Note: the PDK is modified. The flow below ran on IHP SG13G2 with a modified .lib file, in which the cells' delays, pin capacitances and power were randomly rescaled. The results are therefore not those of the original IHP SG13G2. The other PDK files (.lef, .gds, wire RC) are unchanged.

--- config.mk ---
export PLATFORM = ihp-sg13g2
export DESIGN_NAME = demux_1to8_reg
export DESIGN_NICKNAME = d
export VERILOG_FILES = /design/src/rtl/ch2_pkg.sv /design/src/rtl/demux_onehot_dec.sv /design/src/rtl/demux_1to8_reg.sv
export SDC_FILE = /design/constraint.sdc
export NUM_CORES = 1
export LEC_CHECK = 0
export BUFFER_PORTS_ARGS = -buffer_cell sg13g2_buf_2
export CAP_MARGIN = 40
export CORE_AREA = 20 20 83 86
export CTS_BUF_LIST = sg13g2_buf_16
export CTS_CLUSTER_DIAMETER = 150
export CTS_CLUSTER_SIZE = 4
export DETAILED_ROUTE_END_ITERATION = 8
export DIE_AREA = 0 0 103 106
export HOLD_SLACK_MARGIN = 0.02
export LIB_FILES = /design/modified/sg13g2_stdcell_typ_1p20V_25C.lib
export PLACE_DENSITY = 0.37
export SETUP_SLACK_MARGIN = 0.4
export SLEW_MARGIN = 20
export SYNTH_ARGS = -nofsm -noshare
export SYNTH_HDL_FRONTEND = slang
export SYNTH_SLANG_ARGS = --single-unit
--- constraint.sdc ---
create_clock -name clk -period 0.8 [get_ports clk]
set_input_delay 0.04 -clock clk [delete_from_list [all_inputs] [get_ports clk]]
set_output_delay 0.04 -clock clk [all_outputs]
set_load 0.02 [all_outputs]
--- src/rtl/ch2_pkg.sv ---
// ============================================================================
// ch2_pkg : shared constants and helpers for the chapter-2 datapath.
// Rev 1.0
// ============================================================================
`default_nettype none

package ch2_pkg;

  localparam int DEMUX_DATA_W = 1;
  localparam int DEMUX_SEL_W  = 3;

  // Number of lanes addressed by a select of the given width.
  function automatic int lanes(input int sel_w);
    return 1 << sel_w;
  endfunction

endpackage

`default_nettype wire

--- src/rtl/demux_onehot_dec.sv ---
// ============================================================================
// demux_onehot_dec : combinational binary-to-one-hot decoder (SEL_W -> 2**SEL_W).
// Rev 1.0
// ============================================================================
`default_nettype none

module demux_onehot_dec
  import ch2_pkg::*;
#(
  parameter int SEL_W = DEMUX_SEL_W,
  parameter int N     = lanes(SEL_W)
) (
  input  logic [SEL_W-1:0] S,
  output logic [N-1:0]     onehot
);

  always_comb begin
    onehot    = '0;
    onehot[S] = 1'b1;
  end

endmodule

`default_nettype wire

--- src/rtl/demux_1to8_reg.sv ---
// ============================================================================
// demux_1to8_reg : registered 1-to-N demultiplexer; lane S takes I, others 0.
// Rev 1.0
// ============================================================================
`default_nettype none

module demux_1to8_reg
  import ch2_pkg::*;
#(
  parameter int DATA_W = DEMUX_DATA_W,
  parameter int SEL_W  = DEMUX_SEL_W
) (
  input  logic                           clk,
  input  logic                           rst,
  input  logic [DATA_W-1:0]              I,
  input  logic [SEL_W-1:0]               S,
  input  logic                           en,
  output logic [DATA_W*lanes(SEL_W)-1:0] O
);

  localparam int c_n = lanes(SEL_W);

  logic [c_n-1:0]        w_onehot;
  logic [DATA_W*c_n-1:0] w_lanes;
  logic [DATA_W*c_n-1:0] r_o;

  demux_onehot_dec #(
    .SEL_W (SEL_W),
    .N     (c_n)
  ) u_dec (
    .S      (S),
    .onehot (w_onehot)
  );

  // Each lane is I gated by its decoder bit, so unselected lanes are 0.
  for (genvar k = 0; k < c_n; k++) begin : g_lane
    assign w_lanes[k*DATA_W +: DATA_W] = I & {DATA_W{w_onehot[k]}};
  end

  always_ff @(posedge clk) begin
    if (rst) begin
      r_o <= '0;
    end else if (en) begin
      r_o <= w_lanes;
    end
  end

  assign O = r_o;

endmodule

`default_nettype wire

--- ihp-sg13g2_excerpts/config.mk ---
# Excerpt of ihp-sg13g2/config.mk
# The design's config.mk overrides what is set with ?=.
export DONT_USE_CELLS += \
sg13g2_lgcp_1 \
sg13g2_sighold \
sg13g2_slgcp_1 \
sg13g2_dfrbp_2
export CORE_MARGIN ?= 17.5
export PLACE_DENSITY ?= 0.65
export MIN_ROUTING_LAYER    ?= Metal2
export MAX_ROUTING_LAYER    ?= Metal5
--- ihp-sg13g2_excerpts/tech.lef ---
# Excerpt of ihp-sg13g2/lef/sg13g2_tech.lef
LAYER Metal2
  TYPE ROUTING ;
  DIRECTION VERTICAL ;
  PITCH 0.48 ;
  WIDTH 0.20 ;
END Metal2
LAYER Metal3
  TYPE ROUTING ;
  DIRECTION HORIZONTAL ;
  PITCH 0.42 ;
  WIDTH 0.20 ;
END Metal3
LAYER Metal4
  TYPE ROUTING ;
  DIRECTION VERTICAL ;
  PITCH 0.48 ;
  WIDTH 0.20 ;
END Metal4
LAYER Metal5
  TYPE ROUTING ;
  DIRECTION HORIZONTAL ;
  PITCH 0.42 ;
  WIDTH 0.20 ;
END Metal5
# Excerpt of ihp-sg13g2/lef/sg13g2_stdcell.lef
SITE CoreSite
  CLASS CORE ;
  SIZE 0.48 BY 3.78 ;
END CoreSite
--- ihp-sg13g2_excerpts/setRC.tcl ---
# Excerpt of ihp-sg13g2/setRC.tcl
# Resistance in kohm and capacitance in pF, per um of wire. Final timing uses extracted values instead.
set_layer_rc -layer Metal2 -resistance 2.53519E-03 -capacitance 1.69121E-04
set_layer_rc -layer Metal3 -resistance 1.54329E-03 -capacitance 1.82832E-04
set_layer_rc -layer Metal4 -resistance 6.31424E-04 -capacitance 1.66454E-04
set_layer_rc -layer Metal5 -resistance 6.84051E-04 -capacitance 8.57431E-05
set_wire_rc -signal -resistance 2.07259E-03 -capacitance 1.73072E-04
set_wire_rc -clock -resistance 2.48603E-03 -capacitance 1.44812E-04
--- ihp-sg13g2_excerpts/modified/cells.lib ---
/* modified .lib: these are not the original PDK's values */
/* Excerpt of the modified library that the flow read. Cells: for some kinds of gate, the type with
   the most instances after synthesis (run 1). It also covers part of the worst setup path after
   layout (run 1). Some of that path's arcs have their delay table, with only the index points near
   the path's slews and loads. Where several tables fit an arc's edges, the slowest sets its delay;
   tables that set no delay on this path are left out. Further tables are examples, with their first
   few index points only. Other cells, attributes and tables are omitted. */
/* /design/modified/sg13g2_stdcell_typ_1p20V_25C.lib (modified) */
library (sg13g2_stdcell_typ_1p20V_25C) {
  delay_model : table_lookup;
  capacitive_load_unit (1,pf);
  leakage_power_unit : "1pW";
  time_unit : "1ns";
  voltage_unit : "1V";
  nom_voltage : 1.2;
  power_lut_template (POWER_7x7ds1) {
    variable_1 : input_transition_time;
    variable_2 : total_output_net_capacitance;
  }
  lu_table_template (TIMING_DELAY_7x7ds1) {
    variable_1 : input_net_transition;
    variable_2 : total_output_net_capacitance;
  }
  power_lut_template (passive_POWER_7x1ds1) {
    variable_1 : input_transition_time;
  }
  cell (sg13g2_a22oi_1) {
    area : 10.8486;
    cell_leakage_power : 68.0439;
    pin (Y) {
      direction : "output";
      function : "!((A1*A2)+(B1*B2))";
      max_capacitance : 0.3;
      timing () {
        related_pin : "A1";
        timing_sense : negative_unate;
        timing_type : combinational;
        cell_rise (TIMING_DELAY_7x7ds1) {
          index_1 ("0.0186, 0.0966, 0.174");
          index_2 ("0.001, 0.0234, 0.039");
          values ( \
            "0.037312, 0.128029, 0.190261", \
            "0.0565993, 0.151011, 0.2135", \
            "0.0680688, 0.17014, 0.233188" \
          );
        }
      }
    }
    pin (A1) {
      direction : "input";
      capacitance : 0.00307257;
    }
    pin (A2) {
      direction : "input";
      capacitance : 0.00306473;
    }
    pin (B1) {
      direction : "input";
      capacitance : 0.00300749;
    }
    pin (B2) {
      direction : "input";
      capacitance : 0.00298524;
    }
  }
  cell (sg13g2_and3_2) {
    area : 12.7008;
    cell_leakage_power : 94.1745;
    pin (X) {
      direction : "output";
      function : "(A*B*C)";
      max_capacitance : 0.6;
      timing () {
        related_pin : "A";
        timing_sense : positive_unate;
        timing_type : combinational;
        cell_rise (TIMING_DELAY_7x7ds1) {
          index_1 ("0.0186, 0.0966, 0.174");
          index_2 ("0.001, 0.0468, 0.078");
          values ( \
            "0.0941296, 0.168537, 0.206986", \
            "0.123216, 0.198184, 0.236354", \
            "0.146285, 0.222566, 0.260849" \
          );
        }
      }
    }
    pin (A) {
      direction : "input";
      capacitance : 0.00245228;
    }
    pin (B) {
      direction : "input";
      capacitance : 0.002423;
    }
    pin (C) {
      direction : "input";
      capacitance : 0.00242673;
    }
  }
  cell (sg13g2_buf_1) {
    area : 7.2576;
    cell_leakage_power : 78.3251;
    pin (X) {
      direction : "output";
      function : "A";
      max_capacitance : 0.3;
      timing () {
        related_pin : "A";
        timing_sense : positive_unate;
        timing_type : combinational;
        cell_rise (TIMING_DELAY_7x7ds1) {
          index_1 ("0.0186, 0.0966");
          index_2 ("0.001, 0.0234");
          values ( \
            "0.054671, 0.126847", \
            "0.0912717, 0.164151" \
          );
        }
      }
    }
    pin (A) {
      direction : "input";
      capacitance : 0.00178808;
    }
  }
  cell (sg13g2_dfrbpq_1) {
    area : 48.9888;
    cell_leakage_power : 301.204;
    pin (Q) {
      direction : "output";
      function : "IQ";
      max_capacitance : 0.3;
    }
    pin (CLK) {
      direction : "input";
      capacitance : 0.0026312;
      internal_power () {
        rise_power (passive_POWER_7x1ds1) {
          index_1 ("0.0186, 0.0966, 0.174");
          values ( \
            "0.0118201, 0.0114067, 0.011435" \
          );
        }
      }
    }
    pin (D) {
      direction : "input";
      capacitance : 0.00134864;
    }
    pin (RESET_B) {
      direction : "input";
      capacitance : 0.00483233;
    }
    ff (IQ,IQN) {
      clear : "RESET_B'";
      clocked_on : "CLK";
      next_state : "D";
    }
  }
  cell (sg13g2_dfrbpq_2) {
    area : 50.8032;
    pin (Q) {
      direction : "output";
      function : "IQ";
      max_capacitance : 0.6;
      timing () {
        related_pin : "CLK";
        timing_sense : non_unate;
        timing_type : rising_edge;
        cell_rise (TIMING_DELAY_7x7ds1) {
          index_1 ("0.0186, 0.0966, 0.174");
          index_2 ("0.001, 0.0468");
          values ( \
            "0.155755, 0.222498", \
            "0.190676, 0.25741", \
            "0.214565, 0.281284" \
          );
        }
      }
    }
    pin (CLK) {
      direction : "input";
      capacitance : 0.00264011;
    }
    pin (D) {
      direction : "input";
      capacitance : 0.00135212;
    }
    pin (RESET_B) {
      direction : "input";
      capacitance : 0.00487418;
    }
    ff (IQ,IQN) {
      clear : "RESET_B'";
      clocked_on : "CLK";
      next_state : "D";
    }
  }
  cell (sg13g2_inv_1) {
    area : 5.4432;
    cell_leakage_power : 38.432;
    pin (Y) {
      direction : "output";
      function : "!(A)";
      max_capacitance : 0.3;
      timing () {
        related_pin : "A";
        timing_sense : negative_unate;
        timing_type : combinational;
        cell_rise (TIMING_DELAY_7x7ds1) {
          index_1 ("0.0186, 0.0966, 0.174");
          index_2 ("0.001, 0.0234");
          values ( \
            "0.0154235, 0.0636727", \
            "0.0298751, 0.0955342", \
            "0.0370945, 0.120773" \
          );
        }
      }
    }
    pin (A) {
      direction : "input";
      capacitance : 0.00200722;
    }
  }
  cell (sg13g2_nand2b_1) {
    area : 9.072;
    cell_leakage_power : 72.0261;
    pin (Y) {
      direction : "output";
      function : "!(!A_N*B)";
      max_capacitance : 0.3;
      timing () {
        related_pin : "B";
        timing_sense : negative_unate;
        timing_type : combinational;
        cell_fall (TIMING_DELAY_7x7ds1) {
          index_1 ("0.0186, 0.0966, 0.174");
          index_2 ("0.001, 0.0234");
          values ( \
            "0.0401267, 0.140456", \
            "0.0648392, 0.178044", \
            "0.0799515, 0.210761" \
          );
        }
      }
      internal_power () {
        related_pin : "B";
        rise_power (POWER_7x7ds1) {
          index_1 ("0.0186, 0.0966, 0.174");
          index_2 ("0.001, 0.0234");
          values ( \
            "0.00189448, 0.00203647", \
            "0.00176033, 0.00191415", \
            "0.00188124, 0.00185821" \
          );
        }
      }
    }
    pin (A_N) {
      direction : "input";
      capacitance : 0.0022646;
    }
    pin (B) {
      direction : "input";
      capacitance : 0.00305562;
    }
  }
  cell (sg13g2_nor2b_1) {
    area : 9.072;
    cell_leakage_power : 98.9961;
    pin (Y) {
      direction : "output";
      function : "!(A+!B_N)";
      max_capacitance : 0.3;
      timing () {
        related_pin : "B_N";
        timing_sense : positive_unate;
        timing_type : combinational;
        cell_rise (TIMING_DELAY_7x7ds1) {
          index_1 ("0.0186, 0.0966");
          index_2 ("0.001, 0.0234, 0.039");
          values ( \
            "0.0726095, 0.205231, 0.295924", \
            "0.106483, 0.239355, 0.330327" \
          );
        }
      }
      internal_power () {
        related_pin : "B_N";
        rise_power (POWER_7x7ds1) {
          index_1 ("0.0186, 0.0966");
          index_2 ("0.001, 0.0234");
          values ( \
            "0.00646144, 0.00670914", \
            "0.0063139, 0.00663095" \
          );
        }
      }
    }
    pin (A) {
      direction : "input";
      capacitance : 0.00298195;
    }
    pin (B_N) {
      direction : "input";
      capacitance : 0.00231125;
    }
  }
  cell (sg13g2_o21ai_1) {
    area : 9.072;
    cell_leakage_power : 83.5824;
    pin (Y) {
      direction : "output";
      function : "!((A1+A2)*B1)";
      max_capacitance : 0.3;
      timing () {
        related_pin : "B1";
        timing_sense : negative_unate;
        timing_type : combinational;
        when : "(!A1 * A2)";
        cell_rise (TIMING_DELAY_7x7ds1) {
          index_1 ("0.0186, 0.0966");
          index_2 ("0.001, 0.0234, 0.039");
          values ( \
            "0.0180858, 0.0716655, 0.107744", \
            "0.0344945, 0.101607, 0.13847" \
          );
        }
      }
    }
    pin (A1) {
      direction : "input";
      capacitance : 0.00316926;
    }
    pin (A2) {
      direction : "input";
      capacitance : 0.00314016;
    }
    pin (B1) {
      direction : "input";
      capacitance : 0.00301705;
    }
  }
  cell (sg13g2_tiehi) {
    area : 7.2576;
    cell_leakage_power : 44.7109;
    pin (L_HI) {
      direction : "output";
      function : "1";
    }
  }
}
The following results are with the modified .lib, not the original.
## After elaboration in Yosys (flattened, before gate mapping)

Cells that the tools add are included.

- Magnitude comparators: 2
- Multiplexer cells: 2
- Bitwise operators: 8
- Reduce and logical (&&, ||, !) cells: 1

Operator list:

| cell | number |
|---|---|
| $and A1 B1 Y1 | 8 |
| $lt A3 B4 Y1 const B | 1 |
| $demux W1 S3 | 1 |
| $ge A3 B1 Y1 const B | 1 |
| $logic_and A1 B1 Y1 | 1 |
| $mux W1 | 1 |

- Flip-flop bits (word level): 8
- Input port bits: 7
- Output and inout bits: 8
- Logic and storage cells: 14

## Longest topological paths before layout

Gate-level depths: netlist (run 1).

- Depth after elaboration: 5
- Gate-level depth with buffers: 3
- Gate-level depth less buffers: 3

## Hierarchy

From an unflattened synthesis (run 1), not the netlist that was laid out.

- Cells, all modules: 48
- Area total of the unflattened synthesis: 794.7 sq um

By module, submodules not included:

| module | times used | cells an instance | area each (sq um) | seq. area each (sq um) |
|---|---|---|---|---|
| demux_1to8_reg | 1 | 36 | 693.1 | 391.9 |
| demux_onehot_dec | 1 | 12 | 101.6 | 0.0 |

## Worst setup path after synthesis (run 1)

Ideal clock, no wire load.

- Kind: flip-flop to flip-flop
- From: register O[2] (netlist name)
- To: register r_o[2] (netlist: O[2])
- Library setup time: 115 ps
- Data arrival time: 387 ps
- Data required time: 685 ps
- Slack: 298 ps
- Cell stages (with the launch flop): 4
- Buffers on the path: 0
- Clock period less this slack: 502 ps
- Cells stage by stage: dfrbpq_1 -> nand2b_1 -> o21ai_1 -> nor2b_1

RTL lines:

| item | line | source |
|---|---|---|
| end signal, assigned | demux_1to8_reg.sv:44 | `r_o <= w_lanes;` |
| end, declared | demux_1to8_reg.sv:25 | `logic [DATA_W*c_n-1:0] r_o;` |

## Cells and area after synthesis (run 1), for the excerpt's cell types

Cells by type:

| cell type | number | area of all instances (sq um) |
|---|---|---|
| dfrbpq_1 | 8 | 391.9 |
| nor2b_1 | 5 | 45.4 |
| nand2b_1 | 4 | 36.3 |
| a22oi_1 | 3 | 32.5 |
| o21ai_1 | 3 | 27.2 |
| and3_2 | 1 | 12.7 |
| buf_1 | 1 | 7.3 |
| tiehi | 1 | 7.3 |
| inv_1 | 1 | 5.4 |
| types not in the excerpt (6) | 13 | 119.8 |
| total | 40 | 685.7 |

## Slew, load and delay along the final worst setup path (run 1)

Loads are pin plus wire capacitance. Wire resistance can move a delay away from a plain table lookup.

- Kind: flip-flop to flip-flop
- Clock arrival at the launching flip-flop: 0.1285 ns

Arc by arc:

| cell type | arc | edges | wire delay to the input (ns) | input transition (ns) | fanout | load capacitance (pF) | arc delay (ns) |
|---|---|---|---|---|---|---|---|
| dfrbpq_2 | CLK -> Q | rise -> rise | 0.0000 | 0.0209 | 2 | 0.0078 | 0.1666 |
| nand2b_1 | B -> Y | rise -> fall | 0.0000 | 0.0287 | 1 | 0.0036 | 0.0550 |
| o21ai_1 | B1 -> Y | fall -> rise | 0.0000 | 0.0378 | 1 | 0.0037 | 0.0289 |
| nor2b_1 | B_N -> Y | rise -> rise | 0.0000 | 0.0640 | 1 | 0.0027 | 0.1026 |

- Data arrival time: 0.4817 ns
- Data required time: 0.8140 ns
- Slack: 0.3324 ns

The following results are with the modified .lib, not the original.
==> results.ini, run 1 <==
[routing]
vias=310
remaining_drc_errors=0
post_drt_wl_per_cell_um=22.5
wl_mm=1.44
drt_iter0_markers=31
vias_per_cell=4.84
postRouteAntennaNets=0
first_pass_iters=2

[logic_synthesis]
yosysWarnings=1
synth.area.top_cells=dfrbpq_1, nor2b_1, nand2b_1
yosys.area.top_type=dfrbpq_1
syn_area_um2=686
synth_cells=40
synthSimpleGateAreaFrac=0.286
synthDistinctLibCells=15
avgSynthCellArea_um2=17.1
synthXorXnorAreaFrac=0
ys_seq_area_frac=0.572
synth.top_cell.area_share=0.572
synth_comb_area_leader=simple AND/OR/NAND/NOR gates
synth-seq-cells=8
yosys-mux-area-fraction=0
synth_compound_area_frac=0.114

[sta]
tns_ns=0
rsz0062_at_grt=yes
period_share=0.585
finalSetupViolCount=0
whs_ns=0.0911
worst_pin_slew_ns=0.160
drv_fanout=0
fmax_mhz=2140
relSlewSlack=0.936
finalClockSkew_ns=0
period_needed_ns=0.468
hold_violations=0
drv_slew=0

[floorplan]
design.core.area_um2=3770
die_h_um=106
dieArea_um2=10900
ioPinCount=15
n_tap_cell=0
dieWidth_um=103
rows=16
initial_utilization=0.182

[grt]
antenna_found_initial=0
grt_usage=0.0213
grt_max_degree=9
grt_use_metal4=0
busiest_layer=Metal2
gr-total-overflow=0
grt_util_metal2=0.0487
first_global_vias=342
grtUsagemetal3=0.0379
grt_pass1_wl_mm=2.27

[clocking]
cts.htree.levels=1
cts.clk_slew.worst_paths_ns=0.02
cts_buffer_depth=2
clkSinkCount=8
postCtsSetupBuffers=0
cts_tree=done
clk_latency_ns=0.13
clock-root-buffer=buf_16
numCtsBuffers=3

[worst_setup_path]
critPathCaptureType=flop
start_kind=flop
path_class=reg -> reg
required_ns=0.81
cp_max_fo=2
cp_data_arrival_time_ns=0.48

[layout]
drive_above_1_share=0.438
largest_reg_flops=8
fin_nets=72
diodes=0
area_delta_synth_final_pct=69.8

[outcome]
status=finished clean

[place]
gp_congestion=0.474
portBuffers=14
hpwl_mm=1.15

[job]
maxCapViolations=0

[power_and_ir_drop]
vdd_drop_max_mv=7.66
power.leakage_nw=131
power.density_nw_per_um2=1400

[worst_hold_path]
hold_class=in -> reg

## cells in the final DEF (no fill, tap or decap), drive strengths merged
cell / synthesis / layout
nand2b: 6 / 6
a22oi: 3 / 3
nand3: 1 / 1
inv: 1 / 2
and3: 1 / 1
tiehi: 1 / 8
nor2b: 5 / 5
nand3b: 1 / 1
nand2: 3 / 3
buf: 1 / 17
a21oi: 2 / 2
dfrbpq: 8 / 8
o21ai: 3 / 3
nor2: 4 / 4
## metrics by stage
| step | area, µm² | cells | power (mW) | setup WS, ns | utilization |
|---|---|---|---|---|---|
| after detailed placement | 869 | 60 | 0.660 | 0.190 | 0.230 |
| final | 1160 | 64 | 1.63 | 0.332 | 0.309 |
| after floorplan | 749 | 47 | 0.630 | 0.329 | - |
| after global routing | 1160 | 64 | 1.68 | 0.296 | 0.309 |
| after CTS | 1160 | 64 | 1.65 | 0.327 | 0.309 |
| after global placement | 869 | 60 | 0.660 | 0.200 | 0.230 |
## power breakdown
group	internal [mW]	total, mW	switching, mW
Sequential	0.591	0.594	0.00234
Combinational	0.0588	0.0885	0.0297
Clock	0.821	0.953	0.132
## cell usage after synthesis
library cell	instances
a21oi_1	2
a22oi_1	3
and3_2	1
buf_1	1
dfrbpq_1	8
inv_1	1
nand2_1	3
nand2b_1	4
nand2b_2	2
nand3_1	1
nand3b_1	1
nor2_1	4
nor2b_1	5
o21ai_1	3
tiehi	1
## routing by layer
metal | wire length (µm) | part of all wire
Metal2 | 689 | 0.48
Metal3 | 736 | 0.51
Metal4 | 12 | 0.0083
Metal5 | 0 | 0
## critical path, stage by stage, from the launching register on
cell and delay, ns:
dfrbpq_2 0.17, nand2b_1 0.06, o21ai_1 0.03, nor2b_1 0.10
## path summary, 6_finish.rpt
path / to / cells past startpoint / from / slack [ns]
setup / recovery: O[2] / 3 / O[2] / 0.33
hold reg to reg: O[0] / 2 / O[0] / 0.28
setup reg to reg: O[2] / 3 / O[2] / 0.33
hold / removal: O[0] / 2 / rst / 0.09
## cells by family (layout without fill, tap and decap cells)
logic type / Yosys count / count (layout)
and+or+nand+nor: 21 / 21
AOI/OAI and AO/OA: 8 / 8
DFF: 8 / 8
buffers and inverters: 2 / 19
other: 1 / 8
## area by class of cell
type,count,area [µm²]
multi-input cells,29,274
flip-flops and latches,8,406
clock buffers,3,136
fillers,257,2610
inverters,1,5.44
repair buffers,14,279
clock inverters,1,5.44
tie cells,8,58.1
## timing repair
item,4_1_cts,5_1_grt
pin swaps,2,2
resized for setup,11,0
setup endpoints to repair,13,16
hold buffers,0,0
Power figures use the tool's default switching activity.
==> run 2, diff against run 1 <==
--- a/config.mk
+++ b/config.mk
@@ -5,6 +5,7 @@
 export SDC_FILE = /design/constraint.sdc
 export NUM_CORES = 1
 export LEC_CHECK = 0
+export ABC_AREA = 1
 export BUFFER_PORTS_ARGS = -buffer_cell sg13g2_buf_2
 export CAP_MARGIN = 40
 export CORE_AREA = 20 20 83 86
The following results are with the modified .lib, not the original.
==> results.ini, run 2 <==
[layout]
area_delta_synth_final_pct=80.9
stdcell_count=68
largest_reg_flops=8
drive_above_1_share=0.603
fin_nets=77
mostFrequentLayoutCells=nand2_2, buf_8, dfrbpq_2, tiehi, nand2_1
diodes=0

[floorplan]
rows=16
dieArea_um2=10900
die_h_um=106
design.core.area_um2=3770
dieWidth_um=103
ioPinCount=15
n_tap_cell=0
initial_utilization=0.181

[routing]
postRouteAntennaNets=0
vias_per_cell=4.75
wl_mm=1.46
drt_iter0_markers=4
vias=323
remaining_drc_errors=0
first_pass_iters=2
post_drt_wl_per_cell_um=21.5

[power_and_ir_drop]
internal_power_mw=1.47
power.leakage_nw=129
sw_frac_of_total=0.0981
power_mw=1.63
pwr-share-clk=0.577
p_seq_frac=0.365
vdd_drop_max_mv=9.52
power.switching_uw=160
combPwrFrac=0.058
power.density_nw_per_um2=1320

[logic_synthesis]
synthXorXnorAreaFrac=0
synth_cells=45
yosysWarnings=1
synthDistinctLibCells=10
syn_area_um2=684
synthTopCellsByCount=nand2_1, a21oi_1, dfrbpq_1, inv_1
synth.top_cell.area_share=0.573
synth-seq-cells=8
synth_comb_area_leader=simple AND/OR/NAND/NOR gates
yosys.area.top_type=dfrbpq_1
synth_compound_area_frac=0.106
synthSimpleGateAreaFrac=0.268
ys_seq_area_frac=0.573
ys.flop_type=dfrbpq_1
yosys-mux-area-fraction=0
synth.area.top_cells=dfrbpq_1, nand2_1, a21oi_1
synth.most_common_cell=nand2_1
avgSynthCellArea_um2=15.2

[grt]
grt_usage=0.0209
grt_max_degree=9
grt_pass1_wl_mm=2.33
first_global_vias=376
antenna_found_initial=0
gr-total-overflow=0

[sta]
period_needed_ns=0.430
rsz0062_at_grt=yes
worst_pin_slew_ns=0.167
relSlewSlack=0.933
hold_violations=0
finalClockSkew_ns=0
tns_ns=0
finalSetupViolCount=0
fmax_mhz=2330
drv_fanout=0
drv_slew=0
period_share=0.538

[worst_hold_path]
hold_class=in -> reg
min-delay-start=rst

[clocking]
numCtsBuffers=3
cts_buffer_depth=2
clock-root-buffer=buf_16
cts.clk_slew.worst_paths_ns=0.02
clk_latency_ns=0.13
clkSinkCount=8
cts.htree.levels=1
cts_hold_buf=0
cts_tree=done

[worst_setup_path]
critPathCaptureType=output port
reg2reg_from=O[5]
critPathBufInv=1
cp_cell_sequence=buf_8
start_kind=flop
path_class=reg -> out
cp_data_arrival_time_ns=0.39
required_ns=0.76
crit_start=O[7]
critical-path-max-stage-delay_ns=0.18
cpLargestDelayFamily=flip-flops
critical-path-slowest-cell=dfrbpq_2
cp_max_fo=2

[place]
portBuffers=14
gp_congestion=0.493
hpwl_mm=1.16
dp.cells=65

[outcome]
status=finished clean

[job]
maxCapViolations=0

run 2: cell types whose count changed in the layout (fill, tap and decap cells not counted), sizes merged:
cell	before	now
nor2b	5	2
inv	2	4
nand2	3	18
and3	1	0
a21oi	2	8
nand3	1	0
nand3b	1	0
nor2	4	2
a22oi	3	0
o21ai	3	0
and2	0	1
nand2b	6	0
run 2: cells by family (layout without fill, tap and decap cells):
kind of cell | Yosys count | after routing
other | 1 | 8
and+or+nand+nor | 23 | 23
AOI/OAI and AO/OA | 8 | 8
DFF | 8 | 8
buffers and inverters | 5 | 21
run 2: final timing paths:
kind	end	slack, ns	depth (start not counted)
setup / recovery	O[7]	0.37	1
setup reg to reg	O[5]	0.41	2
hold reg to reg	O[2]	0.27	2
hold / removal	O[3]	0.10	2
run 2: power groups by stage:
stage,clock network [mW],registers [mW],logic [mW]
after detailed placement,0,0.597,0.0574
after global routing,0.966,0.594,0.103
after global placement,0,0.597,0.0576
after CTS,0.951,0.594,0.0683
after floorplan,0,0.600,0.0280
final,0.938,0.594,0.0950
run 2: repair_timing:
item | CTS | global route
pin swaps | 0 | 6
setup endpoints to repair | 8 | 16
setup buffers | 0 | 0
resized for setup | 8 | 17
hold endpoints to repair | 0 | 0
run 2: final cells by class:
cell class / count / area (µm²)
fillers: 249 / 2540
flip-flops and latches: 8 / 406
repair buffers: 14 / 308
multi-input cells: 31 / 305
clock buffers: 3 / 136
tie cells: 8 / 58.1
inverters: 4 / 23.6
run 2: metal layers:
| layer | wire (µm) | track usage |
|---|---|---|
| Metal2 | 655 | 0.0418 |
| Metal3 | 805 | 0.0415 |
| Metal4 | 0 | 0 |
| Metal5 | 0 | 0 |
run 2: stage by stage:
| step | hold slack [ns] | worst slack, ns | cell area, µm² | util |
|---|---|---|---|---|
| 2_1_floorplan | 0.168 | 0.404 | 749 | - |
| 3_3_place_gp | 0.230 | 0.288 | 869 | 0.230 |
| 3_5_place_dp | 0.227 | 0.284 | 869 | 0.230 |
| 5_1_grt | 0.122 | 0.356 | 1240 | 0.328 |
| 6_report | 0.104 | 0.370 | 1240 | 0.328 |
| 4_1_cts | 0.0914 | 0.366 | 1120 | 0.297 |
